The PDK used here is IHP SG13G2 with a modified .lib file: the timing, capacitance and power values were changed, while the .lef, .gds and wire RC files are unchanged. All results below are for the modified .lib, and differ from what the original PDK gives.

==> src/rtl/oob_supervisor_dev_pkg.sv <==
// rtl/oob_supervisor_dev_pkg.sv - shared state encodings and backoff width helper
// for the OOB supervisor slice.
package oob_supervisor_dev_pkg;

  localparam logic [2:0] ST_IDLE    = 3'd0;
  localparam logic [2:0] ST_START   = 3'd1;
  localparam logic [2:0] ST_WAIT    = 3'd2;
  localparam logic [2:0] ST_LINK    = 3'd3;
  localparam logic [2:0] ST_BACKOFF = 3'd4;
  localparam logic [2:0] ST_FAIL    = 3'd5;

  // One spare bit above the largest shifted backoff so the capped value always fits.
  function automatic int backoff_w(input int base, input int grade, input int max_shift);
    return $clog2((base * grade) << max_shift) + 1;
  endfunction

endpackage

==> src/rtl/oob_supervisor_dev_if.sv <==
// rtl/oob_supervisor_dev_if.sv - handshake bundle between the supervisor (master)
// and the oob_dev engine (slave).
interface oob_supervisor_dev_if;

  logic oob_busy;
  logic oob_done;
  logic link_up;
  logic link_down;
  logic oob_error;
  logic oob_silence;
  logic cominit_req;
  logic oob_start;
  logic cominit_allow;
  logic txelecidle_force;

  modport master (
    input  oob_busy, oob_done, link_up, link_down, oob_error, oob_silence, cominit_req,
    output oob_start, cominit_allow, txelecidle_force
  );

  modport slave (
    output oob_busy, oob_done, link_up, link_down, oob_error, oob_silence, cominit_req,
    input  oob_start, cominit_allow, txelecidle_force
  );

endinterface

==> src/rtl/oob_supervisor_dev_backoff_timer.sv <==
// rtl/oob_supervisor_dev_backoff_timer.sv - loadable down-counter; load value is
// BASE shifted by the requested exponent, capped at MAX_SHIFT.
module oob_backoff_timer
  import oob_supervisor_dev_pkg::*;
#(
  parameter int BASE      = 16,
  parameter int MAX_SHIFT = 2,
  parameter int SHIFT_W   = 2
) (
  input  logic               clk,
  input  logic               rst,
  input  logic               i_load,
  input  logic [SHIFT_W-1:0] i_shift,
  input  logic               i_en,
  output logic               o_expired
);

  localparam int W = backoff_w(BASE, 1, MAX_SHIFT);
  localparam logic [W-1:0] BASE_V = W'(BASE);

  logic [W-1:0] r_count;
  logic [W-1:0] w_load_val;

  always_comb begin
    if (int'(i_shift) > MAX_SHIFT) w_load_val = BASE_V << MAX_SHIFT;
    else                           w_load_val = BASE_V << i_shift;
  end

  always_ff @(posedge clk) begin
    if (rst)                          r_count <= '0;
    else if (i_load)                  r_count <= w_load_val;
    else if (i_en && r_count != '0)   r_count <= r_count - 1'b1;
  end

  assign o_expired = (r_count == '0);

endmodule

==> src/rtl/oob_supervisor_dev.sv <==
// rtl/oob_supervisor_dev.sv - device-side OOB start/retry supervisor: bounded
// exponential backoff, alignment-loss debounce, sticky fail and link statistics.
module oob_supervisor_dev
  import oob_supervisor_dev_pkg::*;
#(
  parameter int CLK_SPEED_GRADE   = 2,
  parameter int MAX_RETRIES       = 3,
  parameter int BACKOFF_BASE      = 256,
  parameter int BACKOFF_MAX_SHIFT = 4,
  parameter int ALIGN_LOSS_CYCLES = 8,
  parameter int CNT_W             = 8
) (
  input  logic                             clk,
  input  logic                             rst,
  input  logic                             gtx_ready,
  input  logic                             rxbyteisaligned,
  input  logic                             retry_clear,
  oob_supervisor_dev_if.master             oob,
  output logic                             phy_ready,
  output logic                             link_fail,
  output logic [$clog2(MAX_RETRIES+1)-1:0] retry_cnt,
  output logic [CNT_W-1:0]                 link_drop_cnt,
  output logic [2:0]                       state
);

  localparam int RETRY_W = $clog2(MAX_RETRIES + 1);
  localparam int ALIGN_N = ALIGN_LOSS_CYCLES * CLK_SPEED_GRADE;
  localparam int ALIGN_W = $clog2(ALIGN_N + 1);

  logic [2:0]         r_state;
  logic [RETRY_W-1:0] r_retry_cnt;
  logic [CNT_W-1:0]   r_drop_cnt;
  logic               r_align_r;
  logic               r_align_rr;
  logic [ALIGN_W-1:0] r_misalign;

  logic [2:0]         w_next_state;
  logic               w_bo_load;
  logic [RETRY_W-1:0] w_bo_shift;
  logic               w_bo_expired;
  logic               w_retry_inc;
  logic               w_retry_clr;
  logic               w_drop_inc;
  logic               w_align_loss;

  assign w_align_loss = (r_state == ST_LINK) && !r_align_rr &&
                        (r_misalign == ALIGN_W'(ALIGN_N - 1));

  always_comb begin
    w_next_state = r_state;
    w_bo_load    = 1'b0;
    w_bo_shift   = '0;
    w_retry_inc  = 1'b0;
    w_retry_clr  = 1'b0;
    w_drop_inc   = 1'b0;
    case (r_state)
      ST_IDLE: if (gtx_ready && !oob.oob_busy) w_next_state = ST_START;
      ST_START: w_next_state = gtx_ready ? ST_WAIT : ST_IDLE;
      ST_WAIT: begin
        if (!gtx_ready) begin
          w_next_state = ST_IDLE;
        end else if (oob.oob_error || oob.oob_silence) begin
          // A failure report wins over a same-cycle done.
          if (r_retry_cnt == RETRY_W'(MAX_RETRIES)) begin
            w_next_state = ST_FAIL;
          end else begin
            w_retry_inc  = 1'b1;
            w_bo_load    = 1'b1;
            w_bo_shift   = r_retry_cnt + 1'b1;
            w_next_state = ST_BACKOFF;
          end
        end else if (oob.oob_done && oob.link_up) begin
          w_retry_clr  = 1'b1;
          w_next_state = ST_LINK;
        end
      end
      ST_LINK: begin
        if (!gtx_ready) begin
          w_next_state = ST_IDLE;
        end else if (oob.cominit_req) begin
          w_next_state = ST_WAIT;
        end else if (oob.link_down || w_align_loss) begin
          w_bo_load    = 1'b1;
          w_drop_inc   = 1'b1;
          w_next_state = ST_BACKOFF;
        end
      end
      ST_BACKOFF: if (!gtx_ready || w_bo_expired) w_next_state = ST_IDLE;
      ST_FAIL: begin
        if (retry_clear) begin
          w_retry_clr  = 1'b1;
          w_next_state = ST_IDLE;
        end
      end
      default: w_next_state = ST_IDLE;
    endcase
  end

  always_ff @(posedge clk) begin
    if (rst) begin
      r_state     <= ST_IDLE;
      r_retry_cnt <= '0;
      r_drop_cnt  <= '0;
      r_align_r   <= 1'b0;
      r_align_rr  <= 1'b0;
      r_misalign  <= '0;
    end else begin
      r_state    <= w_next_state;
      r_align_r  <= rxbyteisaligned;
      r_align_rr <= r_align_r;
      if (w_retry_clr)      r_retry_cnt <= '0;
      else if (w_retry_inc) r_retry_cnt <= r_retry_cnt + 1'b1;
      if (w_drop_inc && r_drop_cnt != {CNT_W{1'b1}}) r_drop_cnt <= r_drop_cnt + 1'b1;
      if (r_state != ST_LINK || r_align_rr) r_misalign <= '0;
      else if (!w_align_loss)               r_misalign <= r_misalign + 1'b1;
    end
  end

  oob_backoff_timer #(
    .BASE      (BACKOFF_BASE * CLK_SPEED_GRADE),
    .MAX_SHIFT (BACKOFF_MAX_SHIFT),
    .SHIFT_W   (RETRY_W)
  ) u_backoff (
    .clk       (clk),
    .rst       (rst),
    .i_load    (w_bo_load),
    .i_shift   (w_bo_shift),
    .i_en      (r_state == ST_BACKOFF),
    .o_expired (w_bo_expired)
  );

  assign oob.oob_start        = (r_state == ST_START);
  assign oob.txelecidle_force = (r_state == ST_IDLE) || (r_state == ST_BACKOFF) ||
                                (r_state == ST_FAIL);
  assign oob.cominit_allow    = (r_state == ST_LINK) && oob.cominit_req;
  assign phy_ready            = (r_state == ST_LINK) && gtx_ready && r_align_rr;
  assign link_fail            = (r_state == ST_FAIL);
  assign retry_cnt            = r_retry_cnt;
  assign link_drop_cnt        = r_drop_cnt;
  assign state                = r_state;

endmodule

==> src/flat_wrapper.sv <==
// flat-port wrapper written by rule: the top's interface ports become plain ports
module oob_supervisor_dev_flat import oob_supervisor_dev_pkg::*;
#(
  parameter int CLK_SPEED_GRADE   = 2,
  parameter int MAX_RETRIES       = 3,
  parameter int BACKOFF_BASE      = 256,
  parameter int BACKOFF_MAX_SHIFT = 4,
  parameter int ALIGN_LOSS_CYCLES = 8,
  parameter int CNT_W             = 8
)
  (clk, rst, gtx_ready, rxbyteisaligned, retry_clear, phy_ready, link_fail, retry_cnt, link_drop_cnt, state, oob_oob_busy, oob_oob_done, oob_link_up, oob_link_down, oob_oob_error, oob_oob_silence, oob_cominit_req, oob_oob_start, oob_cominit_allow, oob_txelecidle_force);
  oob_supervisor_dev_if oob_i ();
  input  logic clk;
  input  logic rst;
  input  logic gtx_ready;
  input  logic rxbyteisaligned;
  input  logic retry_clear;
  output logic phy_ready;
  output logic link_fail;
  output logic [$clog2(MAX_RETRIES+1)-1:0] retry_cnt;
  output logic [CNT_W-1:0] link_drop_cnt;
  output logic [2:0] state;
  input wire logic [$bits(oob_i.oob_busy)-1:0] oob_oob_busy;
  input wire logic [$bits(oob_i.oob_done)-1:0] oob_oob_done;
  input wire logic [$bits(oob_i.link_up)-1:0] oob_link_up;
  input wire logic [$bits(oob_i.link_down)-1:0] oob_link_down;
  input wire logic [$bits(oob_i.oob_error)-1:0] oob_oob_error;
  input wire logic [$bits(oob_i.oob_silence)-1:0] oob_oob_silence;
  input wire logic [$bits(oob_i.cominit_req)-1:0] oob_cominit_req;
  output wire logic [$bits(oob_i.oob_start)-1:0] oob_oob_start;
  output wire logic [$bits(oob_i.cominit_allow)-1:0] oob_cominit_allow;
  output wire logic [$bits(oob_i.txelecidle_force)-1:0] oob_txelecidle_force;
  assign oob_i.oob_busy = oob_oob_busy;
  assign oob_i.oob_done = oob_oob_done;
  assign oob_i.link_up = oob_link_up;
  assign oob_i.link_down = oob_link_down;
  assign oob_i.oob_error = oob_oob_error;
  assign oob_i.oob_silence = oob_oob_silence;
  assign oob_i.cominit_req = oob_cominit_req;
  assign oob_oob_start = oob_i.oob_start;
  assign oob_cominit_allow = oob_i.cominit_allow;
  assign oob_txelecidle_force = oob_i.txelecidle_force;
  oob_supervisor_dev #(.CLK_SPEED_GRADE(CLK_SPEED_GRADE), .MAX_RETRIES(MAX_RETRIES), .BACKOFF_BASE(BACKOFF_BASE), .BACKOFF_MAX_SHIFT(BACKOFF_MAX_SHIFT), .ALIGN_LOSS_CYCLES(ALIGN_LOSS_CYCLES), .CNT_W(CNT_W)) u_core (.clk(clk), .rst(rst), .gtx_ready(gtx_ready), .rxbyteisaligned(rxbyteisaligned), .retry_clear(retry_clear), .oob(oob_i), .phy_ready(phy_ready), .link_fail(link_fail), .retry_cnt(retry_cnt), .link_drop_cnt(link_drop_cnt), .state(state));
endmodule
==> config.mk <==
export PLATFORM = ihp-sg13g2
export DESIGN_NAME = oob_supervisor_dev_flat
export DESIGN_NICKNAME = d
export VERILOG_FILES = /design/src/rtl/oob_supervisor_dev_pkg.sv /design/src/rtl/oob_supervisor_dev_if.sv /design/src/rtl/oob_supervisor_dev_backoff_timer.sv /design/src/rtl/oob_supervisor_dev.sv /design/src/flat_wrapper.sv
export SDC_FILE = /design/constraint.sdc
export NUM_CORES = 1
export LEC_CHECK = 0
export ABC_CLOCK_PERIOD_IN_PS = 800
export BUFFER_PORTS_ARGS = -buffer_cell sg13g2_buf_2
export CORE_ASPECT_RATIO = 0.9
export CORE_MARGIN = 17
export CORE_UTILIZATION = 52
export DETAILED_ROUTE_END_ITERATION = 12
export LIB_FILES = /design/modified/sg13g2_stdcell_typ_1p20V_25C.lib
export PLACE_DENSITY = 0.85
export RECOVER_POWER = 100
export SLEW_MARGIN = 20
export SYNTH_ARGS = -nofsm -noshare
export SYNTH_HDL_FRONTEND = slang
export SYNTH_SLANG_ARGS = --single-unit
==> constraint.sdc <==
create_clock -name clk -period 0.8 [get_ports clk]
set_input_delay 0.12 -clock clk [delete_from_list [all_inputs] [get_ports clk]]
set_output_delay 0.12 -clock clk [all_outputs]
set_load 0.1 [all_outputs]
==> ihp-sg13g2_excerpts/config.mk <==
# Some lines of ihp-sg13g2/config.mk
# A value set with ?= is a default, which the design's own settings replace.
export DONT_USE_CELLS += \
sg13g2_lgcp_1 \
sg13g2_sighold \
sg13g2_slgcp_1 \
sg13g2_dfrbp_2
export CORE_MARGIN ?= 17.5
export PLACE_DENSITY ?= 0.65
export MIN_ROUTING_LAYER    ?= Metal2
export MAX_ROUTING_LAYER    ?= Metal5
==> ihp-sg13g2_excerpts/tech.lef <==
# Some lines of ihp-sg13g2/lef/sg13g2_tech.lef
LAYER Metal2
  TYPE ROUTING ;
  DIRECTION VERTICAL ;
  PITCH 0.48 ;
  WIDTH 0.20 ;
END Metal2
LAYER Metal3
  TYPE ROUTING ;
  DIRECTION HORIZONTAL ;
  PITCH 0.42 ;
  WIDTH 0.20 ;
END Metal3
LAYER Metal4
  TYPE ROUTING ;
  DIRECTION VERTICAL ;
  PITCH 0.48 ;
  WIDTH 0.20 ;
END Metal4
LAYER Metal5
  TYPE ROUTING ;
  DIRECTION HORIZONTAL ;
  PITCH 0.42 ;
  WIDTH 0.20 ;
END Metal5
# Some lines of ihp-sg13g2/lef/sg13g2_stdcell.lef
SITE CoreSite
  CLASS CORE ;
  SIZE 0.48 BY 3.78 ;
END CoreSite
==> ihp-sg13g2_excerpts/setRC.tcl <==
# Some lines of ihp-sg13g2/setRC.tcl
# kohm/um and pF/um, for estimates until the routed wires are extracted.
set_layer_rc -layer Metal2 -resistance 2.53519E-03 -capacitance 1.69121E-04
set_layer_rc -layer Metal3 -resistance 1.54329E-03 -capacitance 1.82832E-04
set_layer_rc -layer Metal4 -resistance 6.31424E-04 -capacitance 1.66454E-04
set_layer_rc -layer Metal5 -resistance 6.84051E-04 -capacitance 8.57431E-05
set_wire_rc -signal -resistance 2.07259E-03 -capacitance 1.73072E-04
set_wire_rc -clock -resistance 2.48603E-03 -capacitance 1.44812E-04
==> ihp-sg13g2_excerpts/modified/cells.lib <==
/* Modified .lib (not the original IHP SG13G2 values) */
/* An excerpt, not the whole library; the values are the modified ones that the flow read. Cells:
   for some kinds of gate, the type with the most instances after synthesis. Some cells of the worst
   setup path after synthesis are included. Delay tables are given for some arcs of that path, cut
   to the rows and columns near its slews and loads. Where several tables fit an arc's edges, the
   slowest sets its delay; tables that set no delay on this path are left out. The other tables are
   samples, cut to their first index points. Other cells, attributes and tables are omitted. */
/* /design/modified/sg13g2_stdcell_typ_1p20V_25C.lib (modified) */
library (sg13g2_stdcell_typ_1p20V_25C) {
  delay_model : table_lookup;
  capacitive_load_unit (1,pf);
  leakage_power_unit : "1pW";
  time_unit : "1ns";
  voltage_unit : "1V";
  nom_voltage : 1.2;
  power_lut_template (POWER_7x7ds1) {
    variable_1 : input_transition_time;
    variable_2 : total_output_net_capacitance;
  }
  lu_table_template (TIMING_DELAY_7x7ds1) {
    variable_1 : input_net_transition;
    variable_2 : total_output_net_capacitance;
  }
  power_lut_template (passive_POWER_7x1ds1) {
    variable_1 : input_transition_time;
  }
  cell (sg13g2_a21oi_1) {
    area : 9.072;
    cell_leakage_power : 114.477;
    pin (Y) {
      direction : "output";
      function : "!((A1*A2)+B1)";
      internal_power () {
        related_pin : "B1";
        rise_power (POWER_7x7ds1) {
          index_1 ("0.0186, 0.0966, 0.174");
          index_2 ("0.001, 0.0234, 0.039");
          values ( \
            "0.00216068, 0.00259179, 0.00255202", \
            "0.00210341, 0.00235201, 0.00239829", \
            "0.00225179, 0.00227825, 0.00233558" \
          );
        }
      }
    }
    pin (A1) {
      direction : "input";
      capacitance : 0.0030742;
    }
    pin (A2) {
      direction : "input";
      capacitance : 0.00311048;
    }
    pin (B1) {
      direction : "input";
      capacitance : 0.00293586;
    }
  }
  cell (sg13g2_a221oi_1) {
    area : 14.5152;
    pin (Y) {
      direction : "output";
      function : "!((A1*A2)+(B1*B2)+C1)";
      timing () {
        related_pin : "A1";
        timing_sense : negative_unate;
        timing_type : combinational;
        when : "(A2 * B1 * !B2 * !C1)";
        cell_rise (TIMING_DELAY_7x7ds1) {
          index_1 ("0.0186, 0.0966, 0.174");
          index_2 ("0.001, 0.0234, 0.039");
          values ( \
            "0.0811604, 0.233586, 0.33814", \
            "0.102704, 0.256728, 0.361542", \
            "0.117656, 0.274172, 0.379209" \
          );
        }
      }
    }
    pin (A1) {
      direction : "input";
      capacitance : 0.00302588;
    }
    pin (A2) {
      direction : "input";
      capacitance : 0.00306252;
    }
    pin (B1) {
      direction : "input";
      capacitance : 0.00298302;
    }
    pin (B2) {
      direction : "input";
      capacitance : 0.003081;
    }
    pin (C1) {
      direction : "input";
      capacitance : 0.00291302;
    }
  }
  cell (sg13g2_and2_1) {
    area : 9.072;
    cell_leakage_power : 228.433;
    pin (X) {
      direction : "output";
      function : "(A*B)";
      timing () {
        related_pin : "B";
        timing_sense : positive_unate;
        timing_type : combinational;
        cell_fall (TIMING_DELAY_7x7ds1) {
          index_1 ("0.0186, 0.0966, 0.174, 0.3294");
          index_2 ("0.001, 0.0234");
          values ( \
            "0.0460836, 0.0884738", \
            "0.0730244, 0.116263", \
            "0.0906465, 0.134896", \
            "0.115659, 0.162517" \
          );
        }
      }
    }
    pin (A) {
      direction : "input";
      capacitance : 0.00226288;
    }
    pin (B) {
      direction : "input";
      capacitance : 0.00225715;
    }
  }
  cell (sg13g2_buf_1) {
    area : 7.2576;
    cell_leakage_power : 129.071;
    pin (X) {
      direction : "output";
      function : "A";
    }
    pin (A) {
      direction : "input";
      capacitance : 0.00192388;
    }
  }
  cell (sg13g2_buf_8) {
    area : 23.5872;
    pin (X) {
      direction : "output";
      function : "A";
      timing () {
        related_pin : "A";
        timing_sense : positive_unate;
        timing_type : combinational;
        cell_fall (TIMING_DELAY_7x7ds1) {
          index_1 ("0.0966, 0.174");
          index_2 ("0.001, 0.1872, 0.312");
          values ( \
            "0.050099, 0.0834755, 0.101364", \
            "0.0624685, 0.096927, 0.114823" \
          );
        }
      }
    }
    pin (A) {
      direction : "input";
      capacitance : 0.00728091;
    }
  }
  cell (sg13g2_dfrbpq_1) {
    area : 48.9888;
    cell_leakage_power : 816.826;
    pin (Q) {
      direction : "output";
      function : "IQ";
      timing () {
        related_pin : "CLK";
        timing_sense : non_unate;
        timing_type : rising_edge;
        cell_fall (TIMING_DELAY_7x7ds1) {
          index_1 ("0.0186, 0.0966");
          index_2 ("0.039, 0.0648, 0.108");
          values ( \
            "0.124303, 0.153438, 0.202191", \
            "0.143618, 0.172738, 0.221413" \
          );
        }
      }
    }
    pin (CLK) {
      direction : "input";
      capacitance : 0.00246502;
      internal_power () {
        rise_power (passive_POWER_7x1ds1) {
          index_1 ("0.0186, 0.0966, 0.174");
          values ( \
            "0.012041, 0.0116199, 0.0116487" \
          );
        }
      }
    }
    pin (D) {
      direction : "input";
      capacitance : 0.00126346;
    }
    pin (RESET_B) {
      direction : "input";
      capacitance : 0.00452713;
    }
    ff (IQ,IQN) {
      clear : "RESET_B'";
      clocked_on : "CLK";
      next_state : "D";
    }
  }
  cell (sg13g2_inv_1) {
    area : 5.4432;
    cell_leakage_power : 75.6038;
    pin (Y) {
      direction : "output";
      function : "!(A)";
      timing () {
        related_pin : "A";
        timing_sense : negative_unate;
        timing_type : combinational;
        cell_rise (TIMING_DELAY_7x7ds1) {
          index_1 ("0.0186, 0.0966, 0.174");
          index_2 ("0.001, 0.0234");
          values ( \
            "0.0113106, 0.0466933", \
            "0.0219084, 0.0700585", \
            "0.0272026, 0.0885665" \
          );
        }
      }
    }
    pin (A) {
      direction : "input";
      capacitance : 0.00298215;
    }
  }
  cell (sg13g2_mux2_1) {
    area : 18.144;
    cell_leakage_power : 448.337;
    pin (X) {
      direction : "output";
      function : "(!S*A0)+(S*A1)";
      timing () {
        related_pin : "A0";
        timing_sense : positive_unate;
        timing_type : combinational;
        cell_rise (TIMING_DELAY_7x7ds1) {
          index_1 ("0.0186, 0.0966");
          index_2 ("0.001, 0.0234");
          values ( \
            "0.0653205, 0.123709", \
            "0.0946831, 0.153347" \
          );
        }
      }
    }
    pin (A0) {
      direction : "input";
      capacitance : 0.00283616;
    }
    pin (A1) {
      direction : "input";
      capacitance : 0.0029423;
    }
    pin (S) {
      direction : "input";
      capacitance : 0.00515132;
    }
  }
  cell (sg13g2_nand2_1) {
    area : 7.2576;
    cell_leakage_power : 99.9321;
    pin (Y) {
      direction : "output";
      function : "!(A*B)";
    }
    pin (A) {
      direction : "input";
      capacitance : 0.00308795;
    }
    pin (B) {
      direction : "input";
      capacitance : 0.00318659;
    }
  }
  cell (sg13g2_nand2b_1) {
    area : 9.072;
    pin (Y) {
      direction : "output";
      function : "!(!A_N*B)";
      timing () {
        related_pin : "A_N";
        timing_sense : positive_unate;
        timing_type : combinational;
        cell_fall (TIMING_DELAY_7x7ds1) {
          index_1 ("0.0186, 0.0966, 0.174");
          index_2 ("0.001, 0.0234");
          values ( \
            "0.0350842, 0.0888642", \
            "0.0531205, 0.107233", \
            "0.0643104, 0.118589" \
          );
        }
      }
    }
    pin (A_N) {
      direction : "input";
      capacitance : 0.00239913;
    }
    pin (B) {
      direction : "input";
      capacitance : 0.00323715;
    }
  }
  cell (sg13g2_nor2_1) {
    area : 7.2576;
    cell_leakage_power : 121.898;
    pin (Y) {
      direction : "output";
      function : "!(A+B)";
      timing () {
        related_pin : "B";
        timing_sense : negative_unate;
        timing_type : combinational;
        cell_rise (TIMING_DELAY_7x7ds1) {
          index_1 ("0.0186, 0.0966");
          index_2 ("0.039, 0.0648, 0.108, 0.18");
          values ( \
            "0.147047, 0.231524, 0.37303, 0.608612", \
            "0.167227, 0.25203, 0.393774, 0.629628" \
          );
        }
      }
      internal_power () {
        related_pin : "B";
        rise_power (POWER_7x7ds1) {
          index_1 ("0.0186, 0.0966, 0.174");
          index_2 ("0.001, 0.0234, 0.039");
          values ( \
            "0.0023832, 0.00282896, 0.00283163", \
            "0.0022942, 0.00255872, 0.00259661", \
            "0.00245861, 0.00253512, 0.00255543" \
          );
        }
      }
    }
    pin (A) {
      direction : "input";
      capacitance : 0.00228051;
    }
    pin (B) {
      direction : "input";
      capacitance : 0.00218929;
    }
  }
  cell (sg13g2_o21ai_1) {
    area : 9.072;
    cell_leakage_power : 149.435;
    pin (Y) {
      direction : "output";
      function : "!((A1+A2)*B1)";
      timing () {
        related_pin : "A1";
        timing_sense : negative_unate;
        timing_type : combinational;
        cell_rise (TIMING_DELAY_7x7ds1) {
          index_1 ("0.0186, 0.0966");
          index_2 ("0.001, 0.0234");
          values ( \
            "0.0340892, 0.11405", \
            "0.0486276, 0.130576" \
          );
        }
      }
    }
    pin (A1) {
      direction : "input";
      capacitance : 0.00300068;
    }
    pin (A2) {
      direction : "input";
      capacitance : 0.00297313;
    }
    pin (B1) {
      direction : "input";
      capacitance : 0.00285657;
    }
  }
  cell (sg13g2_or3_1) {
    area : 12.7008;
    cell_leakage_power : 130.458;
    pin (X) {
      direction : "output";
      function : "(A+B+C)";
      timing () {
        related_pin : "A";
        timing_sense : positive_unate;
        timing_type : combinational;
        cell_rise (TIMING_DELAY_7x7ds1) {
          index_1 ("0.0186, 0.0966, 0.174");
          index_2 ("0.001, 0.0234");
          values ( \
            "0.0619741, 0.126909", \
            "0.101224, 0.166538", \
            "0.127909, 0.194271" \
          );
        }
      }
    }
    pin (A) {
      direction : "input";
      capacitance : 0.00225698;
    }
    pin (B) {
      direction : "input";
      capacitance : 0.00219904;
    }
    pin (C) {
      direction : "input";
      capacitance : 0.00209068;
    }
  }
  cell (sg13g2_tiehi) {
    area : 7.2576;
    cell_leakage_power : 94.0671;
    pin (L_HI) {
      direction : "output";
      function : "1";
    }
  }
  cell (sg13g2_xnor2_1) {
    area : 14.5152;
    cell_leakage_power : 216.191;
    pin (Y) {
      direction : "output";
      function : "!(A^B)";
      timing () {
        related_pin : "A";
        timing_sense : non_unate;
        timing_type : combinational;
        cell_rise (TIMING_DELAY_7x7ds1) {
          index_1 ("0.0186, 0.0966");
          index_2 ("0.001, 0.0234, 0.039");
          values ( \
            "0.0435169, 0.149132, 0.221078", \
            "0.0655502, 0.174866, 0.247103" \
          );
        }
      }
    }
    pin (A) {
      direction : "input";
      capacitance : 0.00444121;
    }
    pin (B) {
      direction : "input";
      capacitance : 0.00401976;
    }
  }
}
The following results are with the modified .lib, not the original.
* The excerpt's cells in the synthesized netlist
** Cells by type
- dfrbpq_1 :: count 34, area 1665.6 µm²
- nor2_1 :: count 26, area 188.7 µm²
- a21oi_1 :: count 18, area 163.3 µm²
- nand2_1 :: count 15, area 108.9 µm²
- inv_1 :: count 15, area 81.6 µm²
- nand2b_1 :: count 10, area 90.7 µm²
- and2_1 :: count 8, area 72.6 µm²
- a221oi_1 :: count 6, area 87.1 µm²
- o21ai_1 :: count 6, area 54.4 µm²
- buf_1 :: count 5, area 36.3 µm²
- xnor2_1 :: count 4, area 58.1 µm²
- buf_8 :: count 2, area 47.2 µm²
- or3_1 :: count 2, area 25.4 µm²
- mux2_1 :: count 1, area 18.1 µm²
- tiehi :: count 1, area 7.3 µm²
- types not in the excerpt (16) :: count 71, area 774.7 µm²
- total :: count 224, area 3480.0 µm²

* Cell delays on the worst setup path before layout
No wires, ideal clock.
** Start of the path
- Path kind :: reg2reg
- Clock arrival at the launching flip-flop :: 0.0000 ns
** Arc by arc
- dfrbpq_1 :: pins CLK -> Q, transitions rise -> fall, input transition 0.0000 ns, load 0.1072 pF, arc delay 0.1967 ns
- buf_8 :: pins A -> X, transitions fall -> fall, input transition 0.1676 ns, load 0.0271 pF, arc delay 0.0663 ns
- nand2b_1 :: pins A_N -> Y, transitions fall -> fall, input transition 0.0158 ns, load 0.0085 pF, arc delay 0.0524 ns
- nor2_1 :: pins B -> Y, transitions fall -> rise, input transition 0.0491 ns, load 0.1064 pF, arc delay 0.3758 ns
- a22oi_1 :: pins A2 -> Y, transitions rise -> fall, input transition 0.4978 ns, load 0.0106 pF, arc delay 0.1674 ns
- and2_1 :: pins B -> X, transitions fall -> fall, input transition 0.1117 ns, load 0.0030 pF, arc delay 0.0804 ns
- a221oi_1 :: pins A1 -> Y, transitions fall -> rise, input transition 0.0179 ns, load 0.0012 pF, arc delay 0.0827 ns
** End of the path
- Arrival time :: 1.0217 ns
- Data required time :: 0.7335 ns
- Setup slack :: -0.2882 ns

The following results are with the modified .lib, not the original.
==> flow_summary_export.csv <==
group,metric,value,unit
run_status,status,"completed",
timing,worst_pin_slew,215,ps
critical_path,critPathLaunchType,"flop",
pwr,comb_power_share,25.1,%
timing,fin_skew,1.86,ps
timing,fmax,1370,MHz
detailed_routing,avgViaCountPerCell,5.65,
floorplanning,start_util,53.6,%
logic_synthesis,synth.distinct_cells,31,
final_layout,nFillCells,356,
clocking,cts-htree-levels,3,
logic_synthesis,synth_ff_type,"dfrbpq_1",
clocking,numCtsBuffers,9,
timing,rsz0062_at_grt,"false",
pwr,internal_power,3.83,mW
logic_synthesis,syn_inst,224,
pwr,powerDensity,1230,nW/µm²
clocking,root_buffer,"buf_4",
logic_synthesis,synth_seq_cells,34,
clocking,cts_tree,"done",
pwr,vdd_drop_max,0.00867,V
critical_path,worst_setup_path_end_kind,"flop",
floorplanning,tapCellCount,0,
logic_synthesis,yosys.area.top_type,"dfrbpq_1",
clocking,cts_setup_buffers,0,
critical_path,reg2reg_depth,5,
timing,relSlewSlack,91.4,%
logic_synthesis,synth.area.top_cells,"dfrbpq_1 (48%), nor2_1 (5.4%), a21oi_1 (4.7%)",
clocking,cts_hold_buffers,0,
global_route,grt_antenna_before_repair,0,
logic_synthesis,synth_area,3480,µm²
timing,fin_crit_sh,91.5,%
global_route,grt_overflow,0,
timing,finalHoldViolations,0,
clocking,post_cts_resized,0,
pwr,p_leak,245,nW
place,dp.cells,297,
detailed_routing,ant_nets,0,
pwr,swShare,25.7,%
clocking,clock-sinks,34,
final_layout,fin_cells,313,
logic_synthesis,synth_common_cells,"dfrbpq_1 (34), nor2_1 (26), a21oi_1 (18)",
final_layout,regArea,1670,µm²
floorplanning,ios,30,
clocking,clock_latency,100,ps
clocking,clkTransAtPathRegs,20,ps
final_layout,drive_gt1_share,9.58,%
logic_synthesis,ys_seq_area_share,47.9,%
final_layout,antennaDiodeCount,0,
hold_path,hp-class,"in -> reg",
critical_path,critical_path_class,"reg -> reg",
critical_path,cp_max_fo,6,
detailed_routing,vias,1767,
hold_path,whs_path_depth,2,
pwr,seq_power_share,53.6,%
logic_synthesis,syn_avg_cell_area,15.5,µm²
pwr,p_clk_share,21.3,%
floorplanning,row_count,20,
timing,finalMaxSlewViolations,0,
detailed_routing,post_drt_wl_per_cell,18.8,µm
place,hpwl,4670,µm
global_route,grt_start_max_net_pins,9,
logic_synthesis,synth_top_area_share,47.9,%
global_route,grt_pass1_wl,9820,µm
floorplanning,core,6500,µm²
pwr,switchingPower,1.32,mW
timing,finalSetupTns,0,ps
global_route,grt_pass1_vias,1779,
final_layout,syn_to_final_growth,20.1,%
clocking,clock_path_buffers,2,
floorplanning,die_x,120,µm
detailed_routing,drt_iter0_drc,97,
detailed_routing,drt-total-wl,5870,µm
floorplanning,die_height,112,µm
critical_path,cp.arrival,770,ps
critical_path,worstPathRequired,840,ps
timing,drv_fanout,0,
detailed_routing,first_pass_iters,4,
logic_synthesis,synth_most_common_cell,"dfrbpq_1",
detailed_routing,drc_errors,0,
final_layout,fin_nets,320,
place,portBuffers,29,
floorplanning,dieArea,13400,µm²
place,gp_congestion,0.469,
logic_synthesis,synth_warnings,1,
flow_run,maxCapViolCount,0,
final_layout,multi_input_area,1650,µm²
timing,finalSetupViolCount,0,
timing,min_period,732,ps
global_route,grt_usage,6.53,%
## logic make-up (layout without fill, tap and decap cells)
| logic type | count (synthesis) | in the layout | synth area share, % |
|---|---|---|---|
| xor gates and xnor gates | 6 | 6 | 2.50 |
| AOI/OAI and AO/OA | 33 | 33 | 9.85 |
| and+or+nand+nor | 127 | 127 | 34.3 |
| buffers and inverters | 22 | 78 | 4.74 |
| muxes | 1 | 1 | 0.521 |
| other | 1 | 34 | 0.209 |
| DFF | 34 | 34 | 47.9 |
## layout make-up
type	instances	share of cell area, %
clock inverter	5	0.651
timing repair buffer	47	8.68
inverter	15	1.95
tie	34	5.90
clock buffer	11	3.52
sequential	34	39.9
multi-input combinational	167	39.4
## critical path: stages, from the launching register on
cell and delay [ps]:
dfrbpq_1 90, nor4_1 160, and2_1 160, nand4_1 110, mux2_1 130, nand2_1 20
## power groups by stage
stage	clock, mW	sequential (mW)	combinational [mW]
finish	1.10	2.76	1.29
global route	1.21	2.77	1.39
CTS	1.13	2.76	1.33
detailed placement	0	2.78	1.33
global placement	0	2.78	1.31
floorplan	0	2.94	0.927
## cells in the final DEF, fill, tap and decap left out, types with 4 or more instances in the layout
cell      count
buf_1        36
nor2_1       25
nand4_1       9
o21ai_1       6
nand2b_1     10
and4_1        4
nand2_1      15
nor2b_1      10
xnor2_1       4
nand3_1      10
tiehi        34
nor3_1       15
nor4_1        8
a21oi_1      18
and2_1        8
buf_4         9
buf_2        13
inv_1        20
a221oi_1      6
dfrbpq_1     32
## routing by layer
layer,up-vias,global-route usage [%],wire [µm]
Metal1,951,-,-
Metal2,769,16.0,2920
Metal3,47,10.6,2760
Metal4,0,0.105,189
Metal5,-,0,0
## sequential cells by signal, indices dropped and copies added (netlist names)
signal                    cells
u_core.link_drop_cnt          8
u_core.r_align_r              1
u_core.r_align_rr             1
u_core.r_misalign             5
u_core.retry_cnt              2
u_core.state                  3
u_core.u_backoff.r_count     14
## metrics by stage
step                worst slack (ps)  hold slack [ps]  cell area, µm²  power (mW)  util (%)
floorplan                      -11.7              124            3740        3.87         -
global placement                79.3              125            4050        4.08      62.3
detailed placement              65.5              128            4050        4.10      62.3
CTS                             66.9             90.4            4220        5.23      65.0
global route                    16.7             87.4            4180        5.37      64.4
finish                          68.1             96.4            4180        5.15      64.4
## path summary, 6_finish.rpt
check | end | slack, ps | start
max | u_core.u_backoff.r_count[9] | 70 | u_core.u_backoff.r_count[4]
min | u_core.r_align_r | 100 | rxbyteisaligned
max reg2reg | u_core.u_backoff.r_count[9] | 70 | u_core.u_backoff.r_count[4]
min reg2reg | u_core.r_align_rr | 130 | u_core.r_align_r
Power figures use the tool's default switching activity.
